===== src/rtl/wb_port_arbiter_pkg.sv =====
// Shared types and constants for the register-file write-port arbiter.
package wb_port_arbiter_pkg;

  localparam int REG_W  = 5;
  localparam int DATA_W = 32;
  localparam logic [REG_W-1:0] REG_ZERO = 5'd0;

  // One pending register-file write: destination register and value.
  typedef struct packed {
    logic [REG_W-1:0]  wreg;
    logic [DATA_W-1:0] data;
  } wr_req_t;

endpackage


===== src/rtl/wb_port_arbiter_fifo.sv =====
// wbarb_fifo: DEPTH-entry circular buffer of pending mul/div results.
// A per-entry valid bit lets the hazard query ignore stale slots.
module wbarb_fifo
  import wb_port_arbiter_pkg::*;
#(
  parameter int DEPTH = 2
) (
  input  logic              clk,
  input  logic              rst_n,
  input  logic              push,
  input  logic [REG_W-1:0]  push_reg,
  input  logic [DATA_W-1:0] push_data,
  input  logic              pop,
  output logic [REG_W-1:0]  head_reg,
  output logic [DATA_W-1:0] head_data,
  output logic              empty,
  output logic              full,
  input  logic [REG_W-1:0]  q_reg,
  output logic              q_pend
);

  localparam int AW = (DEPTH > 1) ? $clog2(DEPTH) : 1;

  wr_req_t          mem [DEPTH];
  logic [DEPTH-1:0] vld;
  logic [AW-1:0]    wptr;
  logic [AW-1:0]    rptr;
  logic [AW:0]      count;

  // Pointers wrap naturally because DEPTH is a power of two.
  always_ff @(posedge clk) begin
    if (!rst_n) begin
      wptr  <= '0;
      rptr  <= '0;
      count <= '0;
      vld   <= '0;
    end else begin
      if (push) begin
        mem[wptr] <= '{wreg: push_reg, data: push_data};
        vld[wptr] <= 1'b1;
        wptr      <= wptr + 1'b1;
      end
      if (pop) begin
        vld[rptr] <= 1'b0;
        rptr      <= rptr + 1'b1;
      end
      case ({push, pop})
        2'b10:   count <= count + 1'b1;
        2'b01:   count <= count - 1'b1;
        default: count <= count;
      endcase
    end
  end

  assign empty     = (count == '0);
  assign full      = (count == (AW+1)'(DEPTH));
  assign head_reg  = mem[rptr].wreg;
  assign head_data = mem[rptr].data;

  // Hazard match over live entries only; r0 never counts as pending.
  always_comb begin
    q_pend = 1'b0;
    for (int i = 0; i < DEPTH; i++) begin
      if (vld[i] && (mem[i].wreg == q_reg)) q_pend = 1'b1;
    end
    if (q_reg == REG_ZERO) q_pend = 1'b0;
  end

endmodule


===== src/rtl/wb_port_arbiter.sv =====
// wb_port_arbiter: shares the register-file write port between the pipeline
// WB stage and a buffered multi-cycle mul/div result stream. The pipeline
// wins by default; a starve counter forces a one-cycle stall so buffered
// results cannot wait forever.
// Optional macro WBARB_BYPASS_EN: when nothing else wants the port, an md
// result is written straight through in the same cycle instead of buffered.
module wb_port_arbiter
  import wb_port_arbiter_pkg::*;
#(
  parameter int DEPTH        = 2,
  parameter int STARVE_LIMIT = 4
) (
  input  logic              clk,
  input  logic              rst_n,
  input  logic              wb_valid,
  input  logic [REG_W-1:0]  wb_reg,
  input  logic [DATA_W-1:0] wb_data,
  input  logic              md_valid,
  input  logic [REG_W-1:0]  md_reg,
  input  logic [DATA_W-1:0] md_data,
  output logic              md_ready,
  output logic              rf_we,
  output logic [REG_W-1:0]  rf_waddr,
  output logic [DATA_W-1:0] rf_wdata,
  output logic              wb_stall,
  input  logic [REG_W-1:0]  q_reg,
  output logic              q_pend
);

  logic              empty;
  logic              full;
  logic              push;
  logic              pop;
  logic              grant_wb;
  logic              bypass;
  logic              fifo_q_pend;
  logic [REG_W-1:0]  head_reg;
  logic [DATA_W-1:0] head_data;
  logic [3:0]        starve_cnt;

  assign md_ready = rst_n && !full;
  assign grant_wb = rst_n && !wb_stall && wb_valid;
  assign pop      = rst_n && !empty && !grant_wb;

`ifdef WBARB_BYPASS_EN
  assign bypass = rst_n && empty && !wb_valid && !wb_stall && md_valid
                  && (md_reg != REG_ZERO);
`else
  assign bypass = 1'b0;
`endif

  // r0 results complete the handshake but are dropped here.
  assign push = md_valid && md_ready && (md_reg != REG_ZERO) && !bypass;

  wbarb_fifo #(.DEPTH(DEPTH)) u_fifo (
    .clk       (clk),
    .rst_n     (rst_n),
    .push      (push),
    .push_reg  (md_reg),
    .push_data (md_data),
    .pop       (pop),
    .head_reg  (head_reg),
    .head_data (head_data),
    .empty     (empty),
    .full      (full),
    .q_reg     (q_reg),
    .q_pend    (fifo_q_pend)
  );

  assign q_pend = rst_n && fifo_q_pend;

  // Write-port mux: WB stage, then buffer head, then bypass, else idle.
  always_comb begin
    rf_we    = 1'b0;
    rf_waddr = REG_ZERO;
    rf_wdata = '0;
    if (grant_wb) begin
      rf_we    = (wb_reg != REG_ZERO);
      rf_waddr = wb_reg;
      rf_wdata = wb_data;
    end else if (pop) begin
      rf_we    = 1'b1;
      rf_waddr = head_reg;
      rf_wdata = head_data;
    end else if (bypass) begin
      rf_we    = 1'b1;
      rf_waddr = md_reg;
      rf_wdata = md_data;
    end
  end

  // Starve counter: a stall fires only when the buffer stays non-empty, so
  // the stall cycle always has a head entry to drain.
  always_ff @(posedge clk) begin
    if (!rst_n) begin
      starve_cnt <= '0;
      wb_stall   <= 1'b0;
    end else begin
      wb_stall <= 1'b0;
      if (empty || pop) begin
        starve_cnt <= '0;
      end else if (starve_cnt == 4'(STARVE_LIMIT - 1)) begin
        starve_cnt <= '0;
        wb_stall   <= 1'b1;
      end else begin
        starve_cnt <= starve_cnt + 1'b1;
      end
    end
  end

endmodule


===== config.mk =====
export PLATFORM = asap7
export DESIGN_NAME = wb_port_arbiter
export DESIGN_NICKNAME = d
export VERILOG_FILES = /design/src/rtl/wb_port_arbiter_pkg.sv /design/src/rtl/wb_port_arbiter_fifo.sv /design/src/rtl/wb_port_arbiter.sv
export SDC_FILE = /design/constraint.sdc
export NUM_CORES = 1
export LEC_CHECK = 0
export ABC_AREA = 1
export BUFFER_PORTS_ARGS = -buffer_cell BUFx2_ASAP7_75t_R
export CAP_MARGIN = 20
export CORE_MARGIN = 0.5
export CORE_UTILIZATION = 54
export CORNER = BC
export DETAILED_ROUTE_END_ITERATION = 7
export GPL_ROUTABILITY_DRIVEN = 0
export PLACE_DENSITY_LB_ADDON = 0.3
export SLEW_MARGIN = 15
export SYNTH_ARGS = -nofsm -noshare
export SYNTH_HDL_FRONTEND = slang
export SYNTH_SLANG_ARGS = --single-unit

===== constraint.sdc =====
# times in ps, capacitances in fF
create_clock -name clk -period 200 [get_ports clk]
set_clock_uncertainty 5 [all_clocks]
set_input_delay 30 -clock clk [delete_from_list [all_inputs] [get_ports clk]]
set_output_delay 30 -clock clk [all_outputs]
set_load 1 [all_outputs]

== After elaboration in Yosys (flattened, before gate mapping) ==
Memory sizes are Yosys's and may differ from the RTL's. A register that Yosys moved wholly into a read port is not among the register bits.
Cells that the tools add are included.
Word-level totals
  bits in registers: 11
  latch bits: 0
  bits in writable memories: 74
  ROM bits: 0
  logic and storage cells: 73
  memories kept: 1
Memories
  u_fifo.mem: words 2, bits a word 37, read ports 3, clocked after Yosys merged registers in 1, write ports 1, RTL line wb_port_arbiter_fifo.sv:24  | wr_req_t mem [DEPTH];
Cells by class
  add/sub/neg operators: 5
  $mul: 0
  div/mod/pow operators: 0
  order comparisons: 4
  eq/ne operators: 6
  shift operators: 0
  muxes and demuxes: 23
  bitwise logic cells: 4
  reductions and logical operators: 24
Operator list (count)
  32-bit 2-to-1 mux: 2
  1-bit 2-to-1 mux: 13
  1-bit logical AND: 12
  5-bit == test: 2
  5-bit 2-to-1 mux: 2
  5-bit nonzero test: 2
  2-bit 2-to-1 mux: 3
  5-bit zero test: 1
  4-bit by 1-bit adder with 4-bit output, second input constant: 1
  2-bit == test, second input constant: 2
  4-bit by 2-bit == test with 1-bit output, second input constant: 1
  1-bit zero test: 4
  1-bit by 2-bit < comparator with 1-bit output, second input constant: 2
  2-bit case mux with 2 select lines: 1
  3-bit OR reduction: 1
  1-bit adder, second input constant: 2
  2-bit by 1-bit adder with 2-bit output, second input constant: 1
  2-bit AND: 1
  1-bit demux with 1-bit select: 2
  2-bit by 1-bit == test with 1-bit output, second input constant: 1
  1-bit >= comparator, second input constant: 2
  2-bit zero test: 1
  2-bit NOT: 1
  2-bit OR: 1
  other kinds (5): 5

== Longest topological paths before layout ==
Gate-level depths: netlist of run 1.
  depth in word-level cells: 9
  gate-level depth with buffers: 10
  mapped depth without buffers: 8

== By module ==
A second synthesis of run 1 with hierarchy kept.
Unflattened totals
  cell total of the unflattened synthesis: 580
  area total of the unflattened synthesis: 69.022 µm²
By module, submodules not included
  wbarb_fifo: instances 1, cells each 415, area each 53.713 µm², seq. area each 23.620 µm²
  wb_port_arbiter: instances 1, cells each 165, area each 15.309 µm², seq. area each 1.458 µm²

== Least setup slack after synthesis of run 1 ==
Ideal clock, no wire load.
  path type: register to register
  from: register u_fifo.count[0]
  to: memory u_fifo.mem[1][12] (netlist name)
  setup time: 15.0 ps
  arrival time: 169.5 ps
  required time: 180.0 ps
  slack: 10.5 ps
  stages on the path, launching flop included: 11
  buffers on the path: 3
  period minus slack after synthesis: 189.5 ps
  path through: DFFHQNx1 -> BUFx6f -> INVx3 -> OAI21x1 -> NOR2x2 -> NAND2x2 -> NOR2x2 -> BUFx6f -> BUFx12f -> NOR2x1 -> AO21x2
On the way
  longest elaborated chain between the ends: 8
RTL lines
  start: declaration: RTL line wb_port_arbiter_fifo.sv:28  | logic [AW:0] count;
  start signal: assignment: RTL line wb_port_arbiter_fifo.sv:48  | 2'b10: count <= count + 1'b1;
  start signal: assignment: RTL line wb_port_arbiter_fifo.sv:49  | 2'b01: count <= count - 1'b1;
  start signal: assignment: RTL line wb_port_arbiter_fifo.sv:50  | default: count <= count;
  2-bit == test: RTL line wb_port_arbiter_fifo.sv:56  | assign full = (count == (AW+1)'(DEPTH));
  1-bit zero test: RTL line wb_port_arbiter.sv:41  | assign md_ready = rst_n && !full;
  1-bit logical AND: RTL line wb_port_arbiter.sv:41
  1-bit logical AND (2 in series): RTL line wb_port_arbiter.sv:53  | assign push = md_valid && md_ready && (md_reg != REG_ZERO) && !bypass;
  1-bit 2-to-1 mux: RTL line wb_port_arbiter_fifo.sv:38  | if (push) begin
  1-bit 2-to-1 mux: RTL line wb_port_arbiter_fifo.sv:32  | if (!rst_n) begin
  1-bit 2-to-1 mux (not written as such): RTL line wb_port_arbiter_fifo.sv:39  | mem[wptr] <= '{wreg: push_reg, data: push_data};
  end: declaration: RTL line wb_port_arbiter_fifo.sv:24
Every way passes these cells.

== Final worst setup path of run 1 ==
  from: register wb_stall
  to: output rf_wdata[2]
On the way
  longest elaborated chain between the ends: 7
RTL lines
  start: declaration: RTL line wb_port_arbiter.sv:25  | output logic wb_stall,
  start signal: assignment: RTL line wb_port_arbiter.sv:97  | wb_stall <= 1'b0;
  start signal: assignment: RTL line wb_port_arbiter.sv:99  | wb_stall <= 1'b0;
  start signal: assignment: RTL line wb_port_arbiter.sv:104  | wb_stall <= 1'b1;
  1-bit zero test *: RTL line wb_port_arbiter.sv:42  | assign grant_wb = rst_n && !wb_stall && wb_valid;
  1-bit logical AND * (2 in series): RTL line wb_port_arbiter.sv:42
  1-bit zero test: RTL line wb_port_arbiter.sv:43  | assign pop = rst_n && !empty && !grant_wb;
  1-bit logical AND: RTL line wb_port_arbiter.sv:43
  32-bit 2-to-1 mux: RTL line wb_port_arbiter.sv:81  | end else if (pop) begin
  32-bit 2-to-1 mux *: RTL line wb_port_arbiter.sv:77  | if (grant_wb) begin
  end: declaration: RTL line wb_port_arbiter.sv:24  | output logic [DATA_W-1:0] rf_wdata,
Mark *: on every way between the ends. The rest lies on a longest branch, timed or not.

==> metrics.yaml, run 1 <==
status: "finished with violations"
violations: "negative setup slack"
maxSlewViolCount: 0
drv_cap: 0
dr.pass1.iters: 2
clock.fmax_ghz: 4.274
fin_crit_sh: 1.170
yosysUniqueCellTypes: 27
synth_top_area_frac: 0.4032
cts_htree_levels: 3
power_density_nw_per_um2: 28790
port_buffers: 123
irDropWorstVdd_mv: 11.63
floorplan.initialDensity: 0.5524
numCtsBuffers: 9
mostFrequentLayoutCells: "126 x NAND2x1, 123 x BUFx2, 85 x DFFHQNx1"
die_h_um: 11.73
period_needed_ps: 234.0
io_pins: 124
drive_gt1_frac: 0.3890
coreArea_um2: 112.6
clock_sinks: 86
post-route-util: 0.7165
worstPathRequired_ps: 165
hold_viol: 0
netlist_area_um2: 62.20
avgRoutedWirePerCell_um: 1.737
cts_tree: "done"
drt_iter0_drc: 91
p_leak_nw: 51.37
track_usage: 0.1120
viasPerCell: 6.595
path_clk_slew_ps: 20
end_kind: "output pin"
wl_m3_um: 659
synth.avg_cell_area_um2: 0.1332
worstPathMaxFanout: 11
grt_pass1_vias: 4868
critPathLaunchType: "flip-flop"
grt_max_degree: 38
die_w_um: 11.73
nets: 731
syn_to_final_growth_pct: 29.70
yosys_warnings: 1
yosys_most_used_dff: "DFFHQNx1"
m2_length_um: 440
ys_seq_area_frac: 0.4032
worstSetupPathType: "reg2out"
overflow: 0
final.setup.worst_slack_ps: -33.95
clk_latency_ps: 47
crit_arrival_ps: 199
slew_headroom: 0.8108
clockBufferDepth: 2
synth_nets: 550
dp_hpwl_um: 875.3
hold_path.class: "in2reg"
wl_m4_um: 119
async_reset_ff_frac: 0
routed_wl_um: 1270
synth_area_leaders: "DFFHQNx1 40%, NAND2x1 18%, OAI21x1 7.5%"
grt_pass1_wl_um: 2024
ys_ff_latch: 86
diodes: 0
synthCells: 467
finalSetupViolCount: 39
drc_errors: 0
vias: 4821
dieArea_um2: 137.6
rsz0062_at_grt: "yes"
rows: 39
worst_slew_pin_slew_ps: 60.54
synth_top_area_cell: "DFFHQNx1"
ctsRootBufferMaster: "BUFx4"
place_ws_ps: 11.24
final_antenna_net_count: 0
mostFrequentLayoutCell: "NAND2x1"
## report_power, final
part | leakage, nW | switching [W] | internal, W
Combinational | 36.3 | 0.000303 | 0.000417
Clock | 1.68 | 0.000218 | 0.000247
Sequential | 13.4 | 0.000165 | 0.000973
## cells in the mapped netlist, types with 3 or more instances
master / number
INVx1: 14
BUFx2: 18
AND3x1: 5
XNOR2x2: 4
NOR2x1: 47
NAND2x1: 126
OAI21x1: 40
NOR2x2: 3
XOR2x2: 7
BUFx3: 6
OA21x2: 5
DFFHQNx1: 86
AO21x2: 10
AOI21x1: 6
AO32x1: 37
AO21x1: 31
NAND3x1: 4
BUFx6f: 6
## metal layers
layer / GRT usage / part of all wire / vias to the layer above
M7: 0 / 0 / -
M6: 0 / 0 / 0
M5: 0.03951 / 0.040 / 0
M4: 0.02532 / 0.094 / 80
M3: 0.2376 / 0.52 / 299
M2: 0.2422 / 0.35 / 2502
M1: - / - / 1940
## what timing repair did
item	in CTS	in global routing
setup endpoints to repair	39	42
resized for setup	25	30
cloned	0	3
hold buffers	37	0
hold endpoints to repair	74	0
setup buffers	13	2
pin swaps	2	13
## metrics by stage
| step | hold WS, ps | instances | power (W) | instance area, um2 | setup TNS, ps |
|---|---|---|---|---|---|
| finish | 2.440 | 731 | 0.002323 | 80.67 | -1238 |
| global route | 0.3843 | 731 | 0.002387 | 80.67 | -1463 |
| CTS | 1.765 | 726 | 0.002311 | 79.39 | -1287 |
| detailed placement | 31.20 | 660 | 0.001798 | 73.02 | 0 |
| global placement | 30.96 | 660 | 0.001786 | 73.02 | 0 |
| floorplan | 27.98 | 467 | 0.001664 | 62.20 | 0 |
## critical path, cell delays in order, from the launching register on
cell and delay [ps]:
DFFHQNx1 41, NAND2x1 17, NOR2x1 17, BUFx6f 20
BUFx12f 15, AO32x1 24, BUFx3 14
## kinds of logic (layout without fill, tap and decap cells)
logic type      after synthesis  in the layout  share of synthesized area
buf+inv                      49            235                    0.06353
compound gates              129            129                     0.2239
xor+xnor                     11             11                    0.02836
simple gates                192            192                     0.2811
flops                        86             86                     0.4032
## final cells by class
| cell class | count | area [um2] |
|---|---|---|
| multi-input cells | 332 | 33.18 |
| fillers | 558 | 31.92 |
| flip-flops and latches | 86 | 25.09 |
| repair buffers | 203 | 17.34 |
| well taps | 78 | 2.274 |
| clock buffers | 15 | 1.968 |
| inverters | 16 | 0.7436 |
| clock inverters | 1 | 0.07290 |
## path summary, 6_finish.rpt
path	depth (start not counted)	end	from	slack, ps
max reg2reg	8	u_fifo.mem[0][12]$_DFFE_PP_	u_fifo.count[0]$_SDFFE_PN0P_	5
min	3	u_fifo.mem[1][27]$_DFFE_PP_	md_data[27]	2
min reg2reg	1	u_fifo.mem[0][2]$_DFFE_PP_	u_fifo.mem[0][2]$_DFFE_PP_	31
max	6	rf_wdata[2]	wb_stall$_SDFF_PP0_	-34
## flip-flops by register name (all words and copies together), names as in the netlist, named ones only
signal / cells
u_fifo.wptr: 1
u_fifo.mem: 74
u_fifo.count: 2
starve_cnt: 4
u_fifo.rptr: 1
wb_stall: 1
u_fifo.vld: 2
Note: power is estimated with default switching activity, not from simulation.
==> run 2, diff against run 1 <==
--- a/config.mk
+++ b/config.mk
@@ -8,8 +8,8 @@
 export ABC_AREA = 1
 export BUFFER_PORTS_ARGS = -buffer_cell BUFx2_ASAP7_75t_R
 export CAP_MARGIN = 20
-export CORE_MARGIN = 0.5
-export CORE_UTILIZATION = 54
+export CORE_MARGIN = 1
+export CORE_UTILIZATION = 24
 export CORNER = BC
 export DETAILED_ROUTE_END_ITERATION = 7
 export GPL_ROUTABILITY_DRIVEN = 0
==> metrics.yaml, run 2 (synthesis results as in run 1) <==
status: "finished with violations"  # unchanged
violations: "negative setup slack"  # unchanged
cts_tree: "done"  # unchanged
die_h_um: 18.10  # was 11.73 um
clockBufferDepth: 2  # unchanged
worstSetupPathType: "reg2out"  # unchanged
hold_path.class: "in2reg"  # unchanged
period_needed_ps: 244.7  # was 234.0 ps
finalSetupViolCount: 57  # was 39
crit_arrival_ps: 210  # was 199 ps
multi_input_area_um2: 33.69  # was 33.18 um2
power_density_nw_per_um2: 26840  # was 28790 nW/um2
slew_headroom: 0.6873  # was 0.8108
reg2reg_setup_slack_ps: -5  # was 5 ps
nets: 775  # was 731
dieArea_um2: 327.5  # was 137.6 um2
rows: 59  # was 39
final_antenna_net_count: 0  # unchanged
drc_errors: 0  # unchanged
syn_to_final_growth_pct: 38.26  # was 29.70%
coreArea_um2: 255.5  # was 112.6 um2
vias: 5014  # was 4821
power.switching_w: 0.0007595  # was 0.0006865 W
floorplan.initialDensity: 0.2435  # was 0.5524
path_delay_family: "flip-flops"  # was buffers and inverters
largest_reg_flops: 74  # unchanged
routed_wl_um: 1558  # was 1270 um
clock_sinks: 86  # unchanged
dr.pass1.iters: 4  # was 2
numCtsBuffers: 9  # unchanged
port_buffers: 123  # unchanged
io_pins: 124  # unchanged
worstPathRequired_ps: 165  # about the same
ctsRootBufferMaster: "BUFx4"  # unchanged
final.setup.worst_slack_ps: -44.67  # was -33.95 ps
path_clk_slew_ps: 24  # was 20 ps
grt_pass1_wl_um: 2310  # was 2024 um
crit_chain: "BUFx10 > NAND2x1 > AO32x1 > BUFx3"  # was NAND2x1 > NOR2x1 > BUFx6f > BUFx12f > AO32x1 > BUFx3
cts_htree_levels: 3  # unchanged
viasPerCell: 6.152  # was 6.595
maxSlewViolCount: 0  # unchanged
mostFrequentLayoutCell: "BUFx2"  # was NAND2x1
fill_cells: 1208  # was 558
grt_max_degree: 38  # unchanged
switching_share: 0.3291  # was 0.2955
place_ws_ps: 5.996  # was 11.24 ps
end_kind: "output pin"  # unchanged
irDropWorstVdd_mv: 6.946  # was 11.63 mV
mostFrequentLayoutCells: "180 x BUFx2, 126 x NAND2x1, 84 x DFFHQNx1"  # was 126 x NAND2x1, 123 x BUFx2, 85 x DFFHQNx1
p_leak_nw: 54.23  # was 51.37 nW
p_comb_frac: 0.323  # was 0.310
avgRoutedWirePerCell_um: 1.912  # was 1.737 um
critPathBufInv: 2  # was 3
fin_crit_sh: 1.223  # was 1.170
worst_slew_pin_slew_ps: 100.1  # was 60.54 ps
max_stage_delay_ps: 46  # was 41 ps
seqPwrFrac: 0.495  # was 0.490
regMostFlops: "u_fifo.mem"  # unchanged
worstPathMaxFanout: 37  # was 11
rsz0062_at_grt: "yes"  # unchanged
p_int_w: 0.001548  # was 0.001636 W
die_w_um: 18.10  # was 11.73 um
crit_slowest_cell: "DFFHQNx1"  # unchanged
drv_cap: 0  # unchanged
hold_viol: 0  # unchanged
top_regs: "u_fifo.mem: 74 flops, starve_cnt: 4 flops"  # unchanged
clock.fmax_ghz: 4.087  # was 4.274 GHz
dp_hpwl_um: 1098  # was 875.3 um
critPathLaunchType: "flip-flop"  # unchanged
drive_gt1_frac: 0.4405  # was 0.3890
drt_iter0_drc: 115  # was 91
diodes: 0  # unchanged
track_usage: 0.05487  # was 0.1120
clock_power_share: 0.181  # was 0.200
overflow: 0  # unchanged
grt_pass1_vias: 4865  # was 4868
clk_latency_ps: 51  # was 47 ps
ff_latch_area_um2: 25.11  # was 25.09 um2
fin_tns_setup_ps: -1492  # was -1238 ps
run 2: changes by cell type in the layout (fill, tap and decap cells not counted), sizes merged:
cell,previous run,this run
BUF,218,256
INV,17,20
CKINVDC,0,3
run 2: area by class of cell:
class                           count  share of cell area
Clock buffer                        9             0.01068
Timing Repair Buffer              247              0.2399
Tap cell                          118             0.04001
Multi-Input combinational cell    332              0.3918
Clock inverter                      7             0.01662
Inverter                           16            0.008986
Sequential cell                    86              0.2920
run 2: power by group through the flow:
| stage | combinational [W] | clock, W | sequential (W) |
|---|---|---|---|
| after detailed placement | 0.000626 | 0 | 0.00118 |
| final | 0.000746 | 0.000419 | 0.00114 |
| after CTS | 0.000724 | 0.000431 | 0.00114 |
| after global placement | 0.000618 | 0 | 0.00118 |
| after global routing | 0.000782 | 0.000445 | 0.00116 |
| after floorplan | 0.000503 | 0 | 0.00116 |
run 2: layer usage:
metal / routed length, um / GRT usage / vias to the layer above
M7: 0 / 0 / -
M6: 0 / 0 / 0
M5: 53 / 0.01631 / 0
M4: 154 / 0.02565 / 68
M3: 744 / 0.1090 / 276
M2: 605 / 0.1176 / 2642
M1: - / - / 2028
run 2: path summary, 6_finish.rpt:
check | cells after the start | end | start
setup / recovery | 4 | rf_wdata[4] | flip-flop
hold / removal | 3 | u_fifo.mem[1][34]$_DFFE_PP_ | md_reg[2]
hold reg to reg | 1 | u_fifo.mem[0][17]$_DFFE_PP_ | u_fifo.mem[0][17]$_DFFE_PP_
setup reg to reg | 10 | u_fifo.mem[1][9]$_DFFE_PP_ | u_fifo.count[0]$_SDFFE_PN0P_
run 2: through the flow:
step | hold WS (ps) | cells | power, W | utilization | area [um2]
detailed placement | 31.26 | 696 | 0.001803 | 0.2888 | 73.79
global placement | 31.00 | 696 | 0.001795 | 0.2888 | 73.79
CTS | 0.02697 | 800 | 0.002290 | 0.3256 | 83.18
global route | -0.4349 | 815 | 0.002382 | 0.3366 | 85.99
floorplan | 27.98 | 467 | 0.001664 | - | 62.20
finish | 2.293 | 815 | 0.002308 | 0.3366 | 85.99
run 2: what timing repair did:
item	4_1_cts	5_1_grt
endpoints found under the hold margin	74	7
gates cloned	0	5
endpoints found under the setup margin	39	79
gates resized for setup	27	26
pin swaps	2	3
hold buffers	74	6
setup buffers	14	4
run 2: worst min-delay path, cell delays in order:
cell,delay [ps]
BUFx2,10
BUFx2,15
AO21x1,16
